This run uses the IHP SG13G2 PDK with a modified .lib file. The gates' delay, capacitance and power values were changed, so the results differ from those of the original IHP SG13G2. The other PDK files (.lef, .gds, wire RC) are unchanged.

$ cat src/rtl/hazard_controller.sv
// Pipeline hazard controller: load-use stalls, taken-branch flushes and
// data-memory wait/freeze with timeout, plus saturating stall/flush statistics.
module hazard_controller #(
  parameter int MEM_TIMEOUT = 255,
  parameter int CNT_WIDTH   = 32
) (
  input  logic                 clock,
  input  logic                 reset,
  input  logic [4:0]           rn_ID,
  input  logic [4:0]           rm_ID,
  input  logic                 uses_rm_ID,
  input  logic                 MemRead_ID_EX,
  input  logic [4:0]           write_register_ID_EX,
  input  logic                 MemRead_EX_MEM,
  input  logic                 MemWrite_EX_MEM,
  input  logic                 or_out,
  input  logic                 mem_ready,
  output logic                 pc_write,
  output logic                 if_id_write,
  output logic                 id_ex_bubble,
  output logic                 flush_if_id,
  output logic                 flush_id_ex,
  output logic                 flush_ex_mem,
  output logic                 freeze,
  output logic                 mem_req,
  output logic                 mem_error,
  output logic [CNT_WIDTH-1:0] stall_count,
  output logic [CNT_WIDTH-1:0] flush_count
);

  typedef enum logic [1:0] {
    RUN      = 2'd0,
    MEM_WAIT = 2'd1,
    FLUSH    = 2'd2
  } state_t;

  localparam logic [7:0] WAIT_LAST = 8'(MEM_TIMEOUT - 1);

  state_t     state, state_next;
  logic [7:0] wait_cnt, wait_cnt_next;
  logic       mem_access;
  logic       load_use;
  logic       stall;
  logic       flush;
  logic       set_error;

  always_comb begin
    // NOTE: every signal gets a default before any branch so no latch is inferred.
    state_next    = state;
    wait_cnt_next = wait_cnt;
    pc_write      = 1'b1;
    if_id_write   = 1'b1;
    id_ex_bubble  = 1'b0;
    flush_if_id   = 1'b0;
    flush_id_ex   = 1'b0;
    flush_ex_mem  = 1'b0;
    freeze        = 1'b0;
    mem_req       = 1'b0;
    stall         = 1'b0;
    flush         = 1'b0;
    set_error     = 1'b0;

    mem_access = MemRead_EX_MEM | MemWrite_EX_MEM;
    // X31 is the zero register, so a load targeting it never creates a hazard.
    load_use = MemRead_ID_EX && (write_register_ID_EX != 5'd31) &&
               ((write_register_ID_EX == rn_ID) ||
                (uses_rm_ID && (write_register_ID_EX == rm_ID)));

    if (!reset) begin
      unique case (state)
        RUN, FLUSH: begin
          mem_req = mem_access;
          if (mem_access && !mem_ready) begin
            freeze        = 1'b1;
            pc_write      = 1'b0;
            if_id_write   = 1'b0;
            wait_cnt_next = 8'd0;
            state_next    = MEM_WAIT;
          end else if (state == FLUSH) begin
            state_next = RUN;
          end else if (or_out) begin
            flush        = 1'b1;
            flush_if_id  = 1'b1;
            flush_id_ex  = 1'b1;
            flush_ex_mem = 1'b1;
            state_next   = FLUSH;
          end else if (load_use) begin
            stall        = 1'b1;
            pc_write     = 1'b0;
            if_id_write  = 1'b0;
            id_ex_bubble = 1'b1;
          end
        end
        MEM_WAIT: begin
          mem_req = 1'b1;
          if (mem_ready) begin
            wait_cnt_next = 8'd0;
            state_next    = RUN;
          end else begin
            freeze      = 1'b1;
            pc_write    = 1'b0;
            if_id_write = 1'b0;
            // The final waiting cycle still freezes; the abort takes effect at its edge.
            if (wait_cnt == WAIT_LAST) begin
              set_error     = 1'b1;
              wait_cnt_next = 8'd0;
              state_next    = RUN;
            end else begin
              wait_cnt_next = wait_cnt + 8'd1;
            end
          end
        end
        default: state_next = RUN;
      endcase
    end
  end

  always_ff @(posedge clock) begin
    // NOTE: sequential state uses non-blocking assignments so every register samples pre-edge values.
    if (reset) begin
      state       <= RUN;
      wait_cnt    <= 8'd0;
      mem_error   <= 1'b0;
      stall_count <= '0;
      flush_count <= '0;
    end else begin
      state    <= state_next;
      wait_cnt <= wait_cnt_next;
      if (set_error) mem_error <= 1'b1;
      if (!freeze) begin
        if (stall && (stall_count != '1)) stall_count <= stall_count + CNT_WIDTH'(1);
        if (flush && (flush_count != '1)) flush_count <= flush_count + CNT_WIDTH'(1);
      end
    end
  end

endmodule

$ cat config.mk
export PLATFORM = ihp-sg13g2
export DESIGN_NAME = hazard_controller
export DESIGN_NICKNAME = d
export VERILOG_FILES = /design/src/rtl/hazard_controller.sv
export SDC_FILE = /design/constraint.sdc
export NUM_CORES = 1
export LEC_CHECK = 0
export ABC_AREA = 1
export BUFFER_PORTS_ARGS = -buffer_cell sg13g2_buf_2
export CORE_MARGIN = 17
export CORE_UTILIZATION = 50
export DETAILED_ROUTE_END_ITERATION = 16
export GPL_TIMING_DRIVEN = 0
export LIB_FILES = /design/modified/sg13g2_stdcell_typ_1p20V_25C.lib
export PLACE_DENSITY = 0.84
export SLEW_MARGIN = 20
export SYNTH_ARGS = -nofsm -noshare
export SYNTH_HDL_FRONTEND = slang
export SYNTH_SLANG_ARGS = --single-unit
$ cat constraint.sdc
create_clock -name clock -period 1.9 [get_ports clock]
set_clock_uncertainty 0.1 [all_clocks]
set_input_delay 0.095 -clock clock [delete_from_list [all_inputs] [get_ports clock]]
set_output_delay 0.095 -clock clock [all_outputs]
set_load 0.1 [all_outputs]
$ cat ihp-sg13g2_excerpts/config.mk
# Some lines of ihp-sg13g2/config.mk
# The design's config.mk overrides what is set with ?=.
export DONT_USE_CELLS += \
sg13g2_lgcp_1 \
sg13g2_sighold \
sg13g2_slgcp_1 \
sg13g2_dfrbp_2
export IO_PLACER_V ?= Metal2
export IO_PLACER_H ?= Metal3
export MIN_ROUTING_LAYER    ?= Metal2
export MAX_ROUTING_LAYER    ?= Metal5
$ cat ihp-sg13g2_excerpts/tech.lef
# Some lines of ihp-sg13g2/lef/sg13g2_tech.lef
LAYER Metal2
  TYPE ROUTING ;
  DIRECTION VERTICAL ;
  PITCH 0.48 ;
  WIDTH 0.20 ;
END Metal2
LAYER Metal3
  TYPE ROUTING ;
  DIRECTION HORIZONTAL ;
  PITCH 0.42 ;
  WIDTH 0.20 ;
END Metal3
LAYER Metal4
  TYPE ROUTING ;
  DIRECTION VERTICAL ;
  PITCH 0.48 ;
  WIDTH 0.20 ;
END Metal4
LAYER Metal5
  TYPE ROUTING ;
  DIRECTION HORIZONTAL ;
  PITCH 0.42 ;
  WIDTH 0.20 ;
END Metal5
# Some lines of ihp-sg13g2/lef/sg13g2_stdcell.lef
SITE CoreSite
  CLASS CORE ;
  SIZE 0.48 BY 3.78 ;
END CoreSite
$ cat ihp-sg13g2_excerpts/setRC.tcl
# Some lines of ihp-sg13g2/setRC.tcl
# Resistance in kohm and capacitance in pF, per um of wire. Final timing uses extracted values instead.
set_layer_rc -layer Metal2 -resistance 2.53519E-03 -capacitance 1.69121E-04
set_layer_rc -layer Metal3 -resistance 1.54329E-03 -capacitance 1.82832E-04
set_layer_rc -layer Metal4 -resistance 6.31424E-04 -capacitance 1.66454E-04
set_layer_rc -layer Metal5 -resistance 6.84051E-04 -capacitance 8.57431E-05
set_wire_rc -signal -resistance 2.07259E-03 -capacitance 1.73072E-04
set_wire_rc -clock -resistance 2.48603E-03 -capacitance 1.44812E-04
$ cat ihp-sg13g2_excerpts/modified/cells.lib
/* modified .lib (not the original values) */
/* An excerpt, not the whole library; the values are the modified ones that the flow read. It holds,
   for a selection of cell families, the type with the most total area after synthesis (run 1). It
   also covers part of the worst setup path after layout (run 1). Delay tables are given for some
   arcs of that path, cut to the rows and columns near its slews and loads. Further tables are
   examples, with their first few index points only. Everything else is left out. */
/* /design/modified/sg13g2_stdcell_typ_1p20V_25C.lib (modified) */
library (sg13g2_stdcell_typ_1p20V_25C) {
  delay_model : table_lookup;
  capacitive_load_unit (1,pf);
  leakage_power_unit : "1pW";
  time_unit : "1ns";
  voltage_unit : "1V";
  nom_voltage : 1.2;
  power_lut_template (POWER_7x7ds1) {
    variable_1 : input_transition_time;
    variable_2 : total_output_net_capacitance;
  }
  lu_table_template (TIMING_DELAY_7x7ds1) {
    variable_1 : input_net_transition;
    variable_2 : total_output_net_capacitance;
  }
  power_lut_template (passive_POWER_7x1ds1) {
    variable_1 : input_transition_time;
  }
  cell (sg13g2_a21oi_1) {
    area : 9.072;
    cell_leakage_power : 147.675;
    pin (Y) {
      direction : "output";
      function : "!((A1*A2)+B1)";
      internal_power () {
        related_pin : "B1";
        rise_power (POWER_7x7ds1) {
          index_1 ("0.0186, 0.0966");
          index_2 ("0.001, 0.0234, 0.039");
          values ( \
            "0.00242526, 0.00290915, 0.00286451", \
            "0.00236097, 0.00264001, 0.00269195" \
          );
        }
      }
    }
    pin (A1) {
      direction : "input";
      capacitance : 0.0030742;
      rise_capacitance : 0.00304564;
      fall_capacitance : 0.00310276;
    }
    pin (A2) {
      direction : "input";
      capacitance : 0.00311048;
      rise_capacitance : 0.00315774;
      fall_capacitance : 0.00306322;
    }
    pin (B1) {
      direction : "input";
      capacitance : 0.00293586;
      rise_capacitance : 0.00300778;
      fall_capacitance : 0.00286395;
    }
  }
  cell (sg13g2_a21oi_2) {
    area : 14.5152;
    pin (Y) {
      direction : "output";
      function : "!((A1*A2)+B1)";
      timing () {
        related_pin : "A1";
        timing_sense : negative_unate;
        timing_type : combinational;
        cell_rise (TIMING_DELAY_7x7ds1) {
          index_1 ("0.0186, 0.0966");
          index_2 ("0.001, 0.0468");
          values ( \
            "0.0221984, 0.0928304", \
            "0.0349949, 0.109664" \
          );
        }
      }
    }
    pin (A1) {
      direction : "input";
      capacitance : 0.0059293;
      rise_capacitance : 0.00587327;
      fall_capacitance : 0.00598532;
    }
    pin (A2) {
      direction : "input";
      capacitance : 0.00620189;
      rise_capacitance : 0.00629479;
      fall_capacitance : 0.00610898;
    }
    pin (B1) {
      direction : "input";
      capacitance : 0.00575291;
      rise_capacitance : 0.00589728;
      fall_capacitance : 0.00560853;
    }
  }
  cell (sg13g2_and3_1) {
    area : 12.7008;
    cell_leakage_power : 164.261;
    pin (X) {
      direction : "output";
      function : "(A*B*C)";
      timing () {
        related_pin : "A";
        timing_sense : positive_unate;
        timing_type : combinational;
        cell_rise (TIMING_DELAY_7x7ds1) {
          index_1 ("0.0186, 0.0966, 0.174");
          index_2 ("0.001, 0.0234, 0.039");
          values ( \
            "0.0809104, 0.148957, 0.188524", \
            "0.10953, 0.178036, 0.217862", \
            "0.130364, 0.200252, 0.240097" \
          );
        }
      }
    }
    pin (A) {
      direction : "input";
      capacitance : 0.00284001;
      rise_capacitance : 0.00283203;
      fall_capacitance : 0.00284797;
    }
    pin (B) {
      direction : "input";
      capacitance : 0.00281614;
      rise_capacitance : 0.00286331;
      fall_capacitance : 0.00276896;
    }
    pin (C) {
      direction : "input";
      capacitance : 0.00282518;
      rise_capacitance : 0.0028858;
      fall_capacitance : 0.00276455;
    }
  }
  cell (sg13g2_buf_8) {
    area : 23.5872;
    cell_leakage_power : 1073.67;
    pin (X) {
      direction : "output";
      function : "A";
      timing () {
        related_pin : "A";
        timing_sense : positive_unate;
        timing_type : combinational;
        cell_fall (TIMING_DELAY_7x7ds1) {
          index_1 ("0.0186, 0.0966, 0.174");
          index_2 ("0.001, 0.1872");
          values ( \
            "0.047911, 0.0977238", \
            "0.0761505, 0.126883", \
            "0.0949521, 0.147329" \
          );
        }
      }
    }
    pin (A) {
      direction : "input";
      capacitance : 0.0110499;
      rise_capacitance : 0.0112344;
      fall_capacitance : 0.0108653;
    }
  }
  cell (sg13g2_dfrbpq_1) {
    area : 48.9888;
    cell_leakage_power : 556.462;
    pin (Q) {
      direction : "output";
      function : "IQ";
    }
    pin (CLK) {
      direction : "input";
      capacitance : 0.00354519;
      rise_capacitance : 0.00380077;
      fall_capacitance : 0.00324701;
      internal_power () {
        rise_power (passive_POWER_7x1ds1) {
          index_1 ("0.0186, 0.0966");
          values ( \
            "0.0187796, 0.0181228" \
          );
        }
      }
    }
    pin (D) {
      direction : "input";
      capacitance : 0.00181711;
      rise_capacitance : 0.0018042;
      fall_capacitance : 0.00183004;
    }
    pin (RESET_B) {
      direction : "input";
      capacitance : 0.00651092;
      rise_capacitance : 0.00652364;
      fall_capacitance : 0.00650033;
    }
    ff (IQ,IQN) {
      clear : "RESET_B'";
      clocked_on : "CLK";
      next_state : "D";
    }
  }
  cell (sg13g2_dfrbpq_2) {
    area : 50.8032;
    pin (Q) {
      direction : "output";
      function : "IQ";
      timing () {
        related_pin : "CLK";
        timing_sense : non_unate;
        timing_type : rising_edge;
        cell_rise (TIMING_DELAY_7x7ds1) {
          index_1 ("0.0186, 0.0966");
          index_2 ("0.001, 0.0468");
          values ( \
            "0.150731, 0.215321", \
            "0.184525, 0.249107" \
          );
        }
      }
    }
    pin (CLK) {
      direction : "input";
      capacitance : 0.0035572;
      rise_capacitance : 0.00381321;
      fall_capacitance : 0.00325851;
    }
    pin (D) {
      direction : "input";
      capacitance : 0.0018218;
      rise_capacitance : 0.00180906;
      fall_capacitance : 0.00183455;
    }
    pin (RESET_B) {
      direction : "input";
      capacitance : 0.00656732;
      rise_capacitance : 0.00658058;
      fall_capacitance : 0.00655628;
    }
    ff (IQ,IQN) {
      clear : "RESET_B'";
      clocked_on : "CLK";
      next_state : "D";
    }
  }
  cell (sg13g2_inv_1) {
    area : 5.4432;
    cell_leakage_power : 103.955;
    pin (Y) {
      direction : "output";
      function : "!(A)";
      timing () {
        related_pin : "A";
        timing_sense : negative_unate;
        timing_type : combinational;
        cell_fall (TIMING_DELAY_7x7ds1) {
          index_1 ("0.0186, 0.0966");
          index_2 ("0.001, 0.0234, 0.039");
          values ( \
            "0.0103396, 0.0375171, 0.0554362", \
            "0.0206358, 0.061282, 0.0808506" \
          );
        }
      }
      internal_power () {
        related_pin : "A";
        rise_power (POWER_7x7ds1) {
          index_1 ("0.0186, 0.0966, 0.174");
          index_2 ("0.001, 0.0234");
          values ( \
            "0.0028849, 0.00370981", \
            "0.00288405, 0.00325062", \
            "0.00323266, 0.00314478" \
          );
        }
      }
    }
    pin (A) {
      direction : "input";
      capacitance : 0.00318287;
      rise_capacitance : 0.00324031;
      fall_capacitance : 0.00312544;
    }
  }
  cell (sg13g2_nand2_1) {
    area : 7.2576;
    cell_leakage_power : 139.742;
    pin (Y) {
      direction : "output";
      function : "!(A*B)";
    }
    pin (A) {
      direction : "input";
      capacitance : 0.0026262;
      rise_capacitance : 0.00266415;
      fall_capacitance : 0.00258824;
    }
    pin (B) {
      direction : "input";
      capacitance : 0.00271009;
      rise_capacitance : 0.00281739;
      fall_capacitance : 0.00260278;
    }
  }
  cell (sg13g2_nand2_2) {
    area : 10.8864;
    pin (Y) {
      direction : "output";
      function : "!(A*B)";
      timing () {
        related_pin : "B";
        timing_sense : negative_unate;
        timing_type : combinational;
        cell_fall (TIMING_DELAY_7x7ds1) {
          index_1 ("0.0186, 0.0966, 0.174");
          index_2 ("0.001, 0.0468");
          values ( \
            "0.0254902, 0.101221", \
            "0.0435902, 0.129316", \
            "0.053752, 0.153294" \
          );
        }
      }
    }
    pin (A) {
      direction : "input";
      capacitance : 0.00508837;
      rise_capacitance : 0.00517264;
      fall_capacitance : 0.00500412;
    }
    pin (B) {
      direction : "input";
      capacitance : 0.00519895;
      rise_capacitance : 0.0054166;
      fall_capacitance : 0.00498129;
    }
  }
  cell (sg13g2_nor2_1) {
    area : 7.2576;
    cell_leakage_power : 141.799;
    pin (Y) {
      direction : "output";
      function : "!(A+B)";
    }
    pin (A) {
      direction : "input";
      capacitance : 0.00374004;
      rise_capacitance : 0.00370498;
      fall_capacitance : 0.00377509;
    }
    pin (B) {
      direction : "input";
      capacitance : 0.00359044;
      rise_capacitance : 0.00368111;
      fall_capacitance : 0.00349977;
    }
  }
  cell (sg13g2_nor2b_2) {
    area : 12.7008;
    pin (Y) {
      direction : "output";
      function : "!(A+!B_N)";
      timing () {
        related_pin : "A";
        timing_sense : negative_unate;
        timing_type : combinational;
        cell_rise (TIMING_DELAY_7x7ds1) {
          index_1 ("0.0186, 0.0966, 0.174");
          index_2 ("0.001, 0.0468, 0.078");
          values ( \
            "0.0233486, 0.126858, 0.19539", \
            "0.038992, 0.153705, 0.222343", \
            "0.0468944, 0.179225, 0.248842" \
          );
        }
      }
    }
    pin (A) {
      direction : "input";
      capacitance : 0.00697613;
      rise_capacitance : 0.00716842;
      fall_capacitance : 0.00678386;
    }
    pin (B_N) {
      direction : "input";
      capacitance : 0.00329698;
      rise_capacitance : 0.00335177;
      fall_capacitance : 0.00324218;
    }
  }
  cell (sg13g2_o21ai_1) {
    area : 9.072;
    cell_leakage_power : 132.972;
    pin (Y) {
      direction : "output";
      function : "!((A1+A2)*B1)";
      timing () {
        related_pin : "A1";
        timing_sense : negative_unate;
        timing_type : combinational;
        cell_rise (TIMING_DELAY_7x7ds1) {
          index_1 ("0.0186, 0.0966");
          index_2 ("0.001, 0.0234");
          values ( \
            "0.0441154, 0.147594", \
            "0.0629299, 0.168981" \
          );
        }
      }
    }
    pin (A1) {
      direction : "input";
      capacitance : 0.0043493;
      rise_capacitance : 0.00446879;
      fall_capacitance : 0.00422981;
    }
    pin (A2) {
      direction : "input";
      capacitance : 0.00430937;
      rise_capacitance : 0.00455053;
      fall_capacitance : 0.00406822;
    }
    pin (B1) {
      direction : "input";
      capacitance : 0.00414042;
      rise_capacitance : 0.00425651;
      fall_capacitance : 0.00402434;
    }
  }
  cell (sg13g2_or4_1) {
    area : 14.5152;
    cell_leakage_power : 157.618;
    pin (X) {
      direction : "output";
      function : "(A+B+C+D)";
      timing () {
        related_pin : "A";
        timing_sense : positive_unate;
        timing_type : combinational;
        cell_rise (TIMING_DELAY_7x7ds1) {
          index_1 ("0.0186, 0.0966, 0.174");
          index_2 ("0.001, 0.0234, 0.039");
          values ( \
            "0.0358015, 0.0727112, 0.0961293", \
            "0.0586339, 0.0954625, 0.118889", \
            "0.0744115, 0.111895, 0.135235" \
          );
        }
      }
    }
    pin (A) {
      direction : "input";
      capacitance : 0.00315718;
      rise_capacitance : 0.00317324;
      fall_capacitance : 0.00314111;
    }
    pin (B) {
      direction : "input";
      capacitance : 0.00304652;
      rise_capacitance : 0.00308935;
      fall_capacitance : 0.00300371;
    }
    pin (C) {
      direction : "input";
      capacitance : 0.00300656;
      rise_capacitance : 0.00306875;
      fall_capacitance : 0.00294437;
    }
    pin (D) {
      direction : "input";
      capacitance : 0.00290639;
      rise_capacitance : 0.00303362;
      fall_capacitance : 0.00277917;
    }
  }
  cell (sg13g2_tiehi) {
    area : 7.2576;
    cell_leakage_power : 81.8732;
    pin (L_HI) {
      direction : "output";
      function : "1";
    }
  }
  cell (sg13g2_xnor2_1) {
    area : 14.5152;
    cell_leakage_power : 276.569;
    pin (Y) {
      direction : "output";
      function : "!(A^B)";
      timing () {
        related_pin : "A";
        timing_sense : non_unate;
        timing_type : combinational;
        cell_rise (TIMING_DELAY_7x7ds1) {
          index_1 ("0.0186, 0.0966");
          index_2 ("0.001, 0.0234, 0.039");
          values ( \
            "0.0391652, 0.134219, 0.19897", \
            "0.0589952, 0.15738, 0.222393" \
          );
        }
      }
    }
    pin (A) {
      direction : "input";
      capacitance : 0.00567801;
      rise_capacitance : 0.00571153;
      fall_capacitance : 0.00564449;
    }
    pin (B) {
      direction : "input";
      capacitance : 0.00513919;
      rise_capacitance : 0.00516071;
      fall_capacitance : 0.00511768;
    }
  }
}
Results with the modified .lib:
The excerpt's cells in the synthesized netlist (run 1).
Cells by type: dfrbpq_1 (number 75, area 3674.2 sq um); a21oi_1 (number 85, area 771.1 sq um); inv_1 (number 120, area 653.2 sq um); nand2_1 (number 55, area 399.2 sq um); nor2_1 (number 43, area 312.1 sq um); buf_8 (number 7, area 165.1 sq um); xnor2_1 (number 8, area 116.1 sq um); nor2b_2 (number 6, area 76.2 sq um); o21ai_1 (number 8, area 72.6 sq um); a21oi_2 (number 3, area 43.5 sq um); and3_1 (number 3, area 38.1 sq um); nand2_2 (number 2, area 21.8 sq um); or4_1 (number 1, area 14.5 sq um); tiehi (number 1, area 7.3 sq um); other types (14) (number 112, area 1148.5 sq um); all cells (number 529, area 7513.4 sq um).

Slew, load and delay along the final worst setup path (run 1). Extracted parasitics: loads include the wires, and delays are computed at the effective capacitance, not at the whole load.

Path kind: register to register. Clock arrival at the launching flip-flop: 0.2749 ns.

Arc by arc: dfrbpq_2 (pins CLK to Q, transitions rise to rise, wire delay to the input 0.0000 ns, slew at the input 0.0289 ns, output load 0.0150 pF, cell delay 0.1749 ns, output arrival 0.4499 ns); nand2_2 (pins B to Y, transitions rise to fall, wire delay to the input 0.0002 ns, slew at the input 0.0393 ns, output load 0.0134 pF, cell delay 0.0514 ns, output arrival 0.5015 ns); nor2b_2 (pins A to Y, transitions fall to rise, wire delay to the input 0.0002 ns, slew at the input 0.0401 ns, output load 0.0074 pF, cell delay 0.0425 ns, output arrival 0.5442 ns); nand4_1 (pins A to Y, transitions rise to fall, wire delay to the input 0.0000 ns, slew at the input 0.0383 ns, output load 0.0038 pF, cell delay 0.0655 ns, output arrival 0.6097 ns); buf_2 (pins A to X, transitions fall to fall, wire delay to the input 0.0000 ns, slew at the input 0.0612 ns, output load 0.0159 pF, cell delay 0.0767 ns, output arrival 0.6864 ns); nor2b_2 (pins A to Y, transitions fall to rise, wire delay to the input 0.0002 ns, slew at the input 0.0283 ns, output load 0.0130 pF, cell delay 0.0526 ns, output arrival 0.7393 ns); nand4_1 (pins A to Y, transitions rise to fall, wire delay to the input 0.0003 ns, slew at the input 0.0532 ns, output load 0.0089 pF, cell delay 0.1011 ns, output arrival 0.8406 ns); buf_2 (pins A to X, transitions fall to fall, wire delay to the input 0.0001 ns, slew at the input 0.1008 ns, output load 0.0085 pF, cell delay 0.0828 ns, output arrival 0.9235 ns); nor2b_2 (pins A to Y, transitions fall to rise, wire delay to the input 0.0001 ns, slew at the input 0.0217 ns, output load 0.0121 pF, cell delay 0.0492 ns, output arrival 0.9727 ns); nand4_1 (pins A to Y, transitions rise to fall, wire delay to the input 0.0001 ns, slew at the input 0.0509 ns, output load 0.0121 pF, cell delay 0.1202 ns, output arrival 1.0930 ns); nor2b_2 (pins A to Y, transitions fall to rise, wire delay to the input 0.0001 ns, slew at the input 0.1251 ns, output load 0.0105 pF, cell delay 0.0669 ns, output arrival 1.1600 ns); nand4_1 (pins A to Y, transitions rise to fall, wire delay to the input 0.0001 ns, slew at the input 0.0571 ns, output load 0.0060 pF, cell delay 0.0842 ns, output arrival 1.2443 ns); buf_2 (pins A to X, transitions fall to fall, wire delay to the input 0.0000 ns, slew at the input 0.0792 ns, output load 0.0186 pF, cell delay 0.0859 ns, output arrival 1.3302 ns); nor2b_2 (pins A to Y, transitions fall to rise, wire delay to the input 0.0004 ns, slew at the input 0.0316 ns, output load 0.0064 pF, cell delay 0.0383 ns, output arrival 1.3689 ns); nand4_1 (pins A to Y, transitions rise to fall, wire delay to the input 0.0001 ns, slew at the input 0.0343 ns, output load 0.0114 pF, cell delay 0.1112 ns, output arrival 1.4802 ns); nor2b_2 (pins A to Y, transitions fall to rise, wire delay to the input 0.0001 ns, slew at the input 0.1195 ns, output load 0.0134 pF, cell delay 0.0738 ns, output arrival 1.5541 ns); a21oi_2 (pins A1 to Y, transitions rise to fall, wire delay to the input 0.0002 ns, slew at the input 0.0646 ns, output load 0.0119 pF, cell delay 0.0403 ns, output arrival 1.5946 ns); buf_8 (pins A to X, transitions fall to fall, wire delay to the input 0.0001 ns, slew at the input 0.0311 ns, output load 0.0625 pF, cell delay 0.0682 ns, output arrival 1.6629 ns); buf_16 (pins A to X, transitions fall to fall, wire delay to the input 0.0010 ns, slew at the input 0.0290 ns, output load 0.0745 pF, cell delay 0.0614 ns, output arrival 1.7253 ns); buf_16 (pins A to X, transitions fall to fall, wire delay to the input 0.0007 ns, slew at the input 0.0222 ns, output load 0.0376 pF, cell delay 0.0540 ns, output arrival 1.7801 ns); buf_16 (pins A to X, transitions fall to fall, wire delay to the input 0.0010 ns, slew at the input 0.0174 ns, output load 0.0688 pF, cell delay 0.0564 ns, output arrival 1.8374 ns); a21oi_2 (pins A1 to Y, transitions fall to rise, wire delay to the input 0.0014 ns, slew at the input 0.0212 ns, output load 0.0070 pF, cell delay 0.0319 ns, output arrival 1.8707 ns); inv_1 (pins A to Y, transitions rise to fall, wire delay to the input 0.0001 ns, slew at the input 0.0355 ns, output load 0.0108 pF, cell delay 0.0256 ns, output arrival 1.8963 ns); nor2_2 (pins B to Y, transitions fall to rise, wire delay to the input 0.0002 ns, slew at the input 0.0214 ns, output load 0.0067 pF, cell delay 0.0375 ns, output arrival 1.9340 ns).

Arrival time: 1.9340 ns. Data required time: 1.9729 ns. Setup slack: 0.0388 ns.

Results with the modified .lib:
==> summary.txt, run 1 <==
Placed design
  • Detailed placer's ending HPWL: 12,100 um
  • Post-place instance area: 9020 um2
  • Buffers added on ports: 94
  • RD Place Congestion: 0.520

Timing
  • Relative slew slack: 91.2%
  • Worst Max-Slew Pin Slew: 221 ps
  • Pins over their fanout limit: 1
  • RSZ-0062 raised after global routing: yes
  • Setup TNS: 0 ps
  • Slew Limit Fails: 0
  • Final worst-path cycle share: 98.0%
  • Hold Vio Cnt, Final: 0
  • Tmin final: 1860 ps
  • Achievable Freq: 537 MHz
  • Setup violators final: 0

Drt
  • Residual DRC: 0
  • Metal2 WL: 9530 um
  • Initial drt markers: 225
  • Metal4 WL: 912 um
  • Wire per inst: 21.1 um
  • DRT Pass-1 Iters: 5
  • Routed via count: 4,196
  • Post-route ant nets: 0
  • Via density: 5.20
  • Routed wire length: 17,000 um
  • Metal3 wire len: 6540 um

Final layout
  • Final instance area: 10,300 um2
  • Antenna Cells: 0
  • P&R area growth vs syn: 37.6%
  • Fill count: 647
  • Sequential Area: 3680 um2
  • Share of cells above drive strength 1: 24.9%
  • Multi-input logic area: 3010 um2
  • Final-stage net count: 817

GRT
  • Largest net degree at the start of global routing: 17
  • Global-route wire length before repair: 26,300 um
  • Total gr overflow: 0
  • Antenna violations before repair: 0
  • Global Route Usage Sum: 9.41%
  • Vias in the first global route: 4,103

Synth
  • Largest area contributor in the netlist: dfrbpq_1
  • Synth area leaders: dfrbpq_1, a21oi_1, inv_1, nand2_1, nor2_1
  • Compound-Gate Fraction of Synth Area: 13.1%
  • Avg Cell Area, Syn: 14.2 um2
  • Syn Std Cell Area: 7510 um2
  • Seq/Total Area, Yosys: 48.9%
  • Top cells by count, synth: inv_1, a21oi_1, dfrbpq_1
  • Synth warn: 1
  • Synth Instances: 529
  • Post-synthesis mux area share: 0%
  • Top-count cell post-synth: inv_1
  • Largest family of logic cells by synthesized area: simple AND/OR/NAND/NOR gates
  • Post-synthesis xor/xnor area fraction: 1.93%
  • Netlist cell types: 28
  • Synth top area share: 48.9%
  • Simple-Gate Fraction of Synth Area: 23.5%
  • Register bit count reported by yosys: 75
  • Post-synth top flop: dfrbpq_1

Power
  • Peak supply drop: 12.4 mV
  • Net Sw Power: 0.699 mW
  • Sw Ratio: 11.8%
  • Pwr dens: 572 nW/um2
  • Clock share of power: 33.0%
  • Sequential share of power: 61.8%
  • Leak Pwr: 449 nW
  • Combinational share of power: 5.2%
  • Pint: 5.21 mW

Floorplanning
  • Initial cell density of the core: 52.6%
  • Die Wd: 157 um
  • Tap cells: 0
  • Core area: 14,300 um2
  • Die height: 157 um
  • Site Rows: 31
  • I/O pin count: 96
  • Area of the die: 24,500 um2

Run status
  • Outcome: finished, violations left
  • Failing checks: max-fanout violations

Clock network
  • Largest buffer count on any clock path: 2
  • Total CTS buffers: 17
  • Worst-skew pair later-pin latency: 280 ps
  • Sink Count: 75
  • CTS Root Cell: buf_4
  • CTS tree: done
  • Reg clk slew, reported paths: 30 ps
  • H-tree levels: 4

Critical path
  • Critical Path Fanout Max: 8
  • Crit. End Element: flop
  • CP startpoint kind: flop
  • Critical Path RT: 1970 ps
  • R2r setup slk: 40 ps
  • Setup CP Type: flop to flop
  • Arrival time worst endpoint: 1930 ps

Flow run
  • Max Cap Viol: 0

Min path
  • HP Class: primary input to flop
-- cell type report --
| type | count | area share [%] |
|---|---|---|
| inverter | 120 | 6.39 |
| multi-input combinational | 315 | 29.1 |
| tie | 75 | 5.26 |
| sequential | 75 | 35.6 |
| clock buffer | 32 | 4.93 |
| buffer | 18 | 2.95 |
| timing repair buffer | 172 | 15.7 |
-- power groups by stage --
stage	clock (mW)	combinational (mW)	sequential [mW]
after CTS	1.97	0.271	3.65
after global placement	0	0.234	3.68
after global routing	2.05	0.328	3.65
after detailed placement	0	0.251	3.68
final	1.95	0.308	3.65
after floorplan	0	0.170	3.69
-- layout by cell type (no fill, tap or decap), drive strengths merged, types with 8 or more instances in the layout --
cell type,synthesis,final
nor2b,17,17
nand3,8,8
a21oi,88,88
o21ai,8,8
nor3,25,25
nor2,64,64
dfrbpq,75,75
nand4,10,10
inv,120,120
xnor2,8,8
tiehi,1,75
buf,18,216
nand2,57,57
nand2b,8,8
-- final timing paths --
| check | startpoint | end | cells after the start |
|---|---|---|---|
| hold / removal | write_register_ID_EX[4] | stall_count[12] | 6 |
| hold reg to reg | mem_error | mem_error | 2 |
| setup reg to reg | flush_count[1] | flush_count[12] | 23 |
| setup / recovery | flush_count[1] | flush_count[12] | 23 |
-- logic make-up after synthesis --
logic type | count (synthesis)
AND/OR/NAND/NOR | 202
buffers and inverters | 138
AO/OA/AOI/OAI | 103
flip-flops | 75
XOR/XNOR | 10
other | 1
-- metal layers --
layer	vias up	track usage (%)	part of all wire [%]
Metal1	2190	-	-
Metal4	0	0.0927	5.4
Metal2	1857	25.7	56
Metal5	-	0	0
Metal3	149	13.3	39
-- worst max-delay path, stage by stage (launching register included) --
cell      delay [ps]
dfrbpq_2         170
nand2_2           50
nor2b_2           40
nand4_1           70
buf_2             80
nor2b_2           50
nand4_1          100
buf_2             80
nor2b_2           50
nand4_1          120
nor2b_2           70
nand4_1           80
buf_2             90
nor2b_2           40
nand4_1          110
nor2b_2           70
a21oi_2           40
buf_8             70
buf_16            60
buf_16            50
buf_16            60
a21oi_2           30
inv_1             30
nor2_2            40
-- registers in the layout (all words and copies together), names as in the netlist --
register	flops
stall_count	32
flush_count	32
mem_error	1
wait_cnt	8
state	2
-- repair_timing --
| action | CTS | global route |
|---|---|---|
| setup buffers | 61 | 10 |
| hold buffers | 6 | 0 |
| setup endpoints to repair | 29 | 49 |
| hold endpoints to repair | 7 | 0 |
| pin swaps | 3 | 2 |
| gates resized for setup | 11 | 38 |
-- stage by stage --
| step | setup slack, ps | hold WS (ps) | power (mW) | std cells | util, % |
|---|---|---|---|---|---|
| 4_1_cts | 26.0 | 9.08 | 5.90 | 809 | 70.7 |
| 6_report | 38.9 | 15.6 | 5.91 | 807 | 72.4 |
| 3_3_place_gp | 30.6 | 124 | 3.92 | 697 | 62.4 |
| 3_5_place_dp | -326 | 127 | 3.93 | 712 | 63.1 |
| 5_1_grt | -52.3 | 23.3 | 6.03 | 807 | 72.4 |
| 2_1_floorplan | 9.64 | 99.1 | 3.86 | 603 | - |
Power figures use the tool's default switching activity.
==> run 2: changes to the inputs <==
--- a/config.mk
+++ b/config.mk
@@ -5,14 +5,13 @@
 export SDC_FILE = /design/constraint.sdc
 export NUM_CORES = 1
 export LEC_CHECK = 0
-export ABC_AREA = 1
 export BUFFER_PORTS_ARGS = -buffer_cell sg13g2_buf_2
 export CORE_MARGIN = 17
-export CORE_UTILIZATION = 50
+export CORE_UTILIZATION = 56
 export DETAILED_ROUTE_END_ITERATION = 16
 export GPL_TIMING_DRIVEN = 0
 export LIB_FILES = /design/modified/sg13g2_stdcell_typ_1p20V_25C.lib
-export PLACE_DENSITY = 0.84
+export PLACE_DENSITY = 0.91
 export SLEW_MARGIN = 20
 export SYNTH_ARGS = -nofsm -noshare
 export SYNTH_HDL_FRONTEND = slang
Results with the modified .lib:
==> summary.txt, run 2 <==
Power
  • Pwr dens: 571 nW/um2 (was 572 nW/um2)
  • Peak supply drop: 12.5 mV (was 12.4 mV)
  • Leak Pwr: 387 nW (was 449 nW)

Synth
  • Netlist cell types: 35 (was 28)
  • Synth area leaders: dfrbpq_1, nor2_1, xnor2_1, a21oi_1, o21ai_1 (was dfrbpq_1, a21oi_1, inv_1, nand2_1, nor2_1)
  • Syn Std Cell Area: 7940 um2 (was 7510 um2)
  • Synth top area share: 46.3% (was 48.9%)
  • Synth warn: 1 (unchanged)
  • Largest area contributor in the netlist: dfrbpq_1 (unchanged)
  • Top-count cell post-synth: dfrbpq_1 (was inv_1)
  • Register bit count reported by yosys: 75 (unchanged)
  • Avg Cell Area, Syn: 16.3 um2 (was 14.2 um2)
  • Synth Instances: 487 (was 529)
  • Seq/Total Area, Yosys: 46.3% (was 48.9%)
  • Post-synth top flop: dfrbpq_1 (unchanged)
  • Top cells by count, synth: dfrbpq_1, nor2_1, a21oi_1 (was inv_1, a21oi_1, dfrbpq_1)

Critical path
  • Crit. End Element: output pin (was flop)
  • FF-to-FF Start: flush_count[6] (was flush_count[1])
  • Worst R2R End: flush_count[10] (was flush_count[12])
  • R2r setup slk: 390 ps (was 40 ps)
  • FF-to-FF path depth: 9 (was 23)
  • Worst stage delay on the critical path: 210 ps (was 170 ps)
  • CP startpoint kind: flop (unchanged)
  • Critical Path Fanout Max: 8 (unchanged)
  • Setup CP Type: flop to output pin (was flop to flop)
  • Most used cell, CP: buf_1 (was nor2b_2)
  • Worst path slowest cell: dfrbpq_1 (was dfrbpq_2)
  • Critical-path cell list: or3_1 > a21oi_1 > buf_1 > buf_1 > nand2_1 > inv_1 > buf_1 > buf_2 (was nand2_2 > nor2b_2 > nand4_1 > buf_2 > nor2b_2 > nand4_1 > buf_2 > nor2b_2 > nand4_1 > nor2b_2 > nand4_1 > buf_2 > nor2b_2 > nand4_1 > nor2b_2 > a21oi_2 > buf_8 > buf_16 > buf_16 > buf_16 > a21oi_2 > inv_1 > nor2_2)
  • Arrival time worst endpoint: 1400 ps (was 1930 ps)
  • Critical Path RT: 1700 ps (was 1970 ps)

Min path
  • Hold EP: stall_count[8] (was stall_count[12])
  • HP Class: primary input to flop (unchanged)
  • Hold path cells: 6 (unchanged)
  • Hold Startpoint: MemRead_ID_EX (was write_register_ID_EX[4])

Timing
  • Hold Vio Cnt, Final: 0 (unchanged)
  • Achievable Freq: 625 MHz (was 537 MHz)
  • Relative slew slack: 88.9% (was 91.2%)
  • Setup violators final: 0 (unchanged)
  • Final worst-path cycle share: 84.1% (was 98.0%)
  • Setup TNS: 0 ps (unchanged)
  • Tmin final: 1600 ps (was 1860 ps)
  • Pins over their fanout limit: 1 (unchanged)
  • Worst Max-Slew Pin Slew: 279 ps (was 221 ps)
  • Slew Limit Fails: 0 (unchanged)
  • RSZ-0062 raised after global routing: no (was yes)

Floorplanning
  • Initial cell density of the core: 59.0% (was 52.6%)
  • Area of the die: 23,400 um2 (was 24,500 um2)
  • I/O pin count: 96 (unchanged)
  • Site Rows: 30 (was 31)
  • Tap cells: 0 (unchanged)
  • Die height: 153 um (was 157 um)
  • Core area: 13,400 um2 (was 14,300 um2)
  • Die Wd: 153 um (was 157 um)

GRT
  • Global-route wire length before repair: 26,500 um (was 26,300 um)
  • Antenna violations before repair: 0 (unchanged)
  • Vias in the first global route: 4,018 (was 4,103)
  • Total gr overflow: 0 (unchanged)
  • Global Route Usage Sum: 9.85% (was 9.41%)
  • Largest net degree at the start of global routing: 17 (unchanged)

Placed design
  • RD Place Congestion: 0.498 (was 0.520)
  • Detailed placer's ending HPWL: 13,200 um (was 12,100 um)
  • Buffers added on ports: 95 (was 94)
  • Placed insts: 671 (was 712)

Drt
  • Initial drt markers: 327 (was 225)
  • Via density: 5.85 (was 5.20)
  • Wire per inst: 23.9 um (was 21.1 um)
  • Residual DRC: 0 (unchanged)
  • Routed via count: 4,076 (was 4,196)
  • Routed wire length: 16,600 um (was 17,000 um)
  • DRT Pass-1 Iters: 4 (was 5)
  • Post-route ant nets: 0 (unchanged)

Clock network
  • Post-CTS setup buffer count: 0 (was 61)
  • Total CTS buffers: 17 (unchanged)
  • CTS Root Cell: buf_4 (unchanged)
  • Worst-skew pair later-pin latency: 270 ps (was 280 ps)
  • CTS tree: done (unchanged)
  • Reg clk slew, reported paths: 30 ps (about the same)
  • H-tree levels: 4 (unchanged)
  • Sink Count: 75 (unchanged)
  • Largest buffer count on any clock path: 2 (unchanged)

Final layout
  • Finished Layout Cells: 697 (was 807)
  • P&R area growth vs syn: 25.3% (was 37.6%)
  • Commonest non-fill, non-tap cell in the layout: buf_2 (was inv_1)
  • Final-stage net count: 717 (was 817)
  • Antenna Cells: 0 (unchanged)
  • Share of cells above drive strength 1: 21.1% (was 24.9%)
  • Regs by FF count: flush_count (32), stall_count (32), wait_cnt (8) (unchanged)
  • Most frequent cells in the layout: buf_2, dfrbpq_1, tiehi (was inv_1, buf_2, buf_1)

Run status
  • Outcome: finished, violations left (unchanged)
  • Failing checks: max-fanout violations (unchanged)

Flow run
  • Max Cap Viol: 0 (unchanged)
==> run 2: cell count changes after synthesis, sizes merged, moves of 17 or more <==
| cell | previous run | this run |
|---|---|---|
| a21oi | 88 | 35 |
| xnor2 | 8 | 29 |
| o21ai | 8 | 25 |
| nand2 | 57 | 21 |
| inv | 120 | 23 |
| nor4 | 3 | 23 |
==> run 2: layout make-up <==
cell class	count	area [um2]
fill	584	3500
sequential	75	3670
clock buffer	22	437
multi-input combinational	358	3840
timing repair buffer	114	1040
buffer	30	288
inverter	23	125
tie	75	544
==> run 2: how the worst max path moves through the flow <==
stage / depth (start not counted) / end / startpoint / slack, ps
finish: 8 / flush_id_ex / state[0] / 300
global route: 8 / flush_id_ex / state[0] / 210
CTS: 8 / flush_id_ex / state[0] / 320
detailed placement: 9 / flush_count[18] / flush_count[6] / 440
global placement: 7 / stall_count[3] / stall_count[24] / 600
floorplan: 9 / pc_write / write_register_ID_EX[3] / 330
==> run 2: cell families after synthesis <==
| logic type | synth area share (%) |
|---|---|
| mux | 2.29 |
| other cells | 0.0914 |
| simple gates | 30.3 |
| xor+xnor | 7.86 |
| compound gates | 7.98 |
| flops | 46.3 |
| buf+inv | 5.21 |
==> run 2: metal layers <==
layer	track usage, %	wire (um)	vias up
Metal1	-	-	2102
Metal2	27.2	9170	1866
Metal3	13.7	6760	108
Metal4	0.0972	709	0
Metal5	0	0	-
==> run 2: where the power goes <==
| part | internal, mW | switching (mW) |
|---|---|---|
| clock network | 1.30 | 0.500 |
| logic | 0.0939 | 0.138 |
| registers | 3.65 | 0.00576 |
==> run 2: critical path, delay by kind of cell (launching register included) <==
family                 cells  cell delay (ps)
flip-flops                 1              210
AO/OA/AOI/OAI              1              100
AND/OR/NAND/NOR            2              280
buffers and inverters      5              540
==> run 2: stage by stage <==
step	hold slack [ps]	setup slack, ps	util (%)	total power, mW	area (um2)
2_1_floorplan	99.1	335	-	3.82	8470
3_3_place_gp	125	598	69.4	3.88	9340
3_5_place_dp	128	437	70.2	3.90	9440
4_1_cts	21.5	324	74.0	5.69	9950
5_1_grt	37.2	210	74.0	5.79	9950
6_report	33.9	301	74.0	5.68	9950
==> run 2: what timing repair did <==
action                    4_1_cts  5_1_grt
hold buffers                    4        0
hold endpoints to repair       18        0
resized for setup               0        0
==> run 3: changes to the inputs <==
==> constraint.sdc (replaced) <==
create_clock -name clock -period 1.65 [get_ports clock]
set_clock_uncertainty 0.1 [all_clocks]
set_input_delay 0.0825 -clock clock [delete_from_list [all_inputs] [get_ports clock]]
set_output_delay 0.0825 -clock clock [all_outputs]
set_load 0.1 [all_outputs]
Results with the modified .lib:
==> summary.txt, run 3 (synthesis results as in run 2) <==
Drt
  • Wire per inst: 23.9 um (about the same)
  • Residual DRC: 0 (unchanged)
  • Initial drt markers: 335 (was 327)
  • Routed wire length: 16,600 um (about the same)
  • DRT Pass-1 Iters: 4 (unchanged)
  • Via density: 5.82 (was 5.85)
  • Routed via count: 4,059 (was 4,076)
  • Post-route ant nets: 0 (unchanged)

Critical path
  • Critical Path RT: 1470 ps (was 1700 ps)
  • Setup CP Type: flop to output pin (unchanged)
  • CP startpoint kind: flop (unchanged)
  • Arrival time worst endpoint: 1340 ps (was 1400 ps)
  • Crit. End Element: output pin (unchanged)
  • Critical Path Fanout Max: 8 (unchanged)

Flow run
  • Max Cap Viol: 0 (unchanged)

Floorplanning
  • Site Rows: 30 (unchanged)
  • Core area: 13,400 um2 (unchanged)
  • Die Wd: 153 um (unchanged)
  • Initial cell density of the core: 59.0% (unchanged)
  • Area of the die: 23,400 um2 (unchanged)
  • I/O pin count: 96 (unchanged)
  • Die height: 153 um (unchanged)
  • Tap cells: 0 (unchanged)

Timing
  • Achievable Freq: 659 MHz
  • Relative slew slack: 88.9% (unchanged)
  • Setup violators final: 0 (unchanged)
  • RSZ-0062 raised after global routing: no (unchanged)
  • Final WS setup: 132 ps (was 301 ps)
  • Worst Hold Margin: 22.8 ps (was 33.9 ps)
  • Tmin final: 1520 ps
  • Setup TNS: 0 ps (unchanged)
  • Slew Limit Fails: 0 (unchanged)
  • Final worst-path cycle share: 92.0%
  • Worst Max-Slew Pin Slew: 279 ps (about the same)
  • Hold Vio Cnt, Final: 0 (unchanged)
  • Pins over their fanout limit: 1 (unchanged)

Min path
  • HP Class: primary input to flop (unchanged)

Power
  • Peak supply drop: 14.4 mV (was 12.5 mV)
  • Leak Pwr: 387 nW (about the same)
  • Total power draw: 6.55 mW (was 5.68 mW)
  • Pwr dens: 658 nW/um2 (was 571 nW/um2)

Final layout
  • Commonest non-fill, non-tap cell in the layout: buf_2 (unchanged)
  • Final-stage net count: 717 (unchanged)
  • Finished Layout Cells: 697 (unchanged)
  • Most frequent cells in the layout: buf_2, dfrbpq_1, tiehi (unchanged)
  • Antenna Cells: 0 (unchanged)
  • Share of cells above drive strength 1: 21.2% (was 21.1%)
  • Final Core Density: 74.0% (about the same)
  • Regs by FF count: flush_count (32), stall_count (32), wait_cnt (8) (unchanged)
  • Final instance area: 9950 um2 (about the same)
  • P&R area growth vs syn: 25.4% (was 25.3%)

GRT
  • Antenna violations before repair: 0 (unchanged)
  • Global-route wire length before repair: 26,500 um (unchanged)
  • Largest net degree at the start of global routing: 17 (unchanged)
  • Vias in the first global route: 4,018 (unchanged)
  • Global Route Usage Sum: 9.85% (unchanged)
  • Total gr overflow: 0 (unchanged)

Placed design
  • Placed insts: 671 (unchanged)
  • Detailed placer's ending HPWL: 13,200 um (unchanged)
  • Post-place instance area: 9440 um2 (unchanged)
  • RD Place Congestion: 0.498 (unchanged)
  • Buffers added on ports: 95 (unchanged)
  • Post-Place Worst Slack: 187 ps (was 437 ps)

Clock network
  • H-tree levels: 4 (unchanged)
  • Post-CTS setup buffer count: 0 (unchanged)
  • CTS tree: done (unchanged)
  • CTS Root Cell: buf_4 (unchanged)
  • Worst-skew pair later-pin latency: 270 ps (about the same)
  • Total CTS buffers: 17 (unchanged)
  • Sink Count: 75 (unchanged)
  • Largest buffer count on any clock path: 2 (unchanged)
  • Reg clk slew, reported paths: 30 ps (about the same)

Run status
  • Failing checks: max-fanout violations (unchanged)
  • Outcome: finished, violations left (unchanged)
-- run 3: timing repair --
item	in CTS	in global routing
hold buffers	4	0
hold endpoints to repair	20	0
setup endpoints to repair	0	2
gates resized for setup	0	1
-- run 3: worst paths after layout --
| check | start | endpoint | slack (ps) | cells past startpoint |
|---|---|---|---|---|
| max | state[0] | flush_id_ex | 130 | 8 |
| min | MemRead_ID_EX | stall_count[8] | 20 | 6 |
| max reg2reg | flush_count[6] | flush_count[10] | 140 | 9 |
| min reg2reg | mem_error | mem_error | 130 | 2 |
-- run 3: metal layers --
| layer | up-vias | track usage, % | wire, um |
|---|---|---|---|
| Metal1 | 2101 | - | - |
| Metal2 | 1847 | 27.2 | 9140 |
| Metal3 | 111 | 13.7 | 6760 |
| Metal4 | 0 | 0.0972 | 739 |
| Metal5 | - | 0 | 0 |
-- run 3: critical path: stages (launching register included) --
cell and delay, ps:
dfrbpq_1 210, or3_1 100, a21oi_1 100, buf_1 110
buf_1 160, nand2_2 120, inv_1 50, buf_1 50
buf_2 160
-- run 3: area by class of cell --
type / instances / area (um2)
Multi-Input combinational cell: 358 / 3840
Sequential cell: 75 / 3670
Fill cell: 583 / 3490
Timing Repair Buffer: 114 / 1040
Tie cell: 75 / 544
Clock buffer: 22 / 437
Buffer: 30 / 288
Inverter: 23 / 125
-- run 3: power breakdown --
part           internal [mW]  total (mW)  switching, mW
Combinational          0.108       0.268          0.159
Sequential              4.20        4.21        0.00658
Clock                   1.49        2.07          0.575
Total                   5.80        6.55          0.741
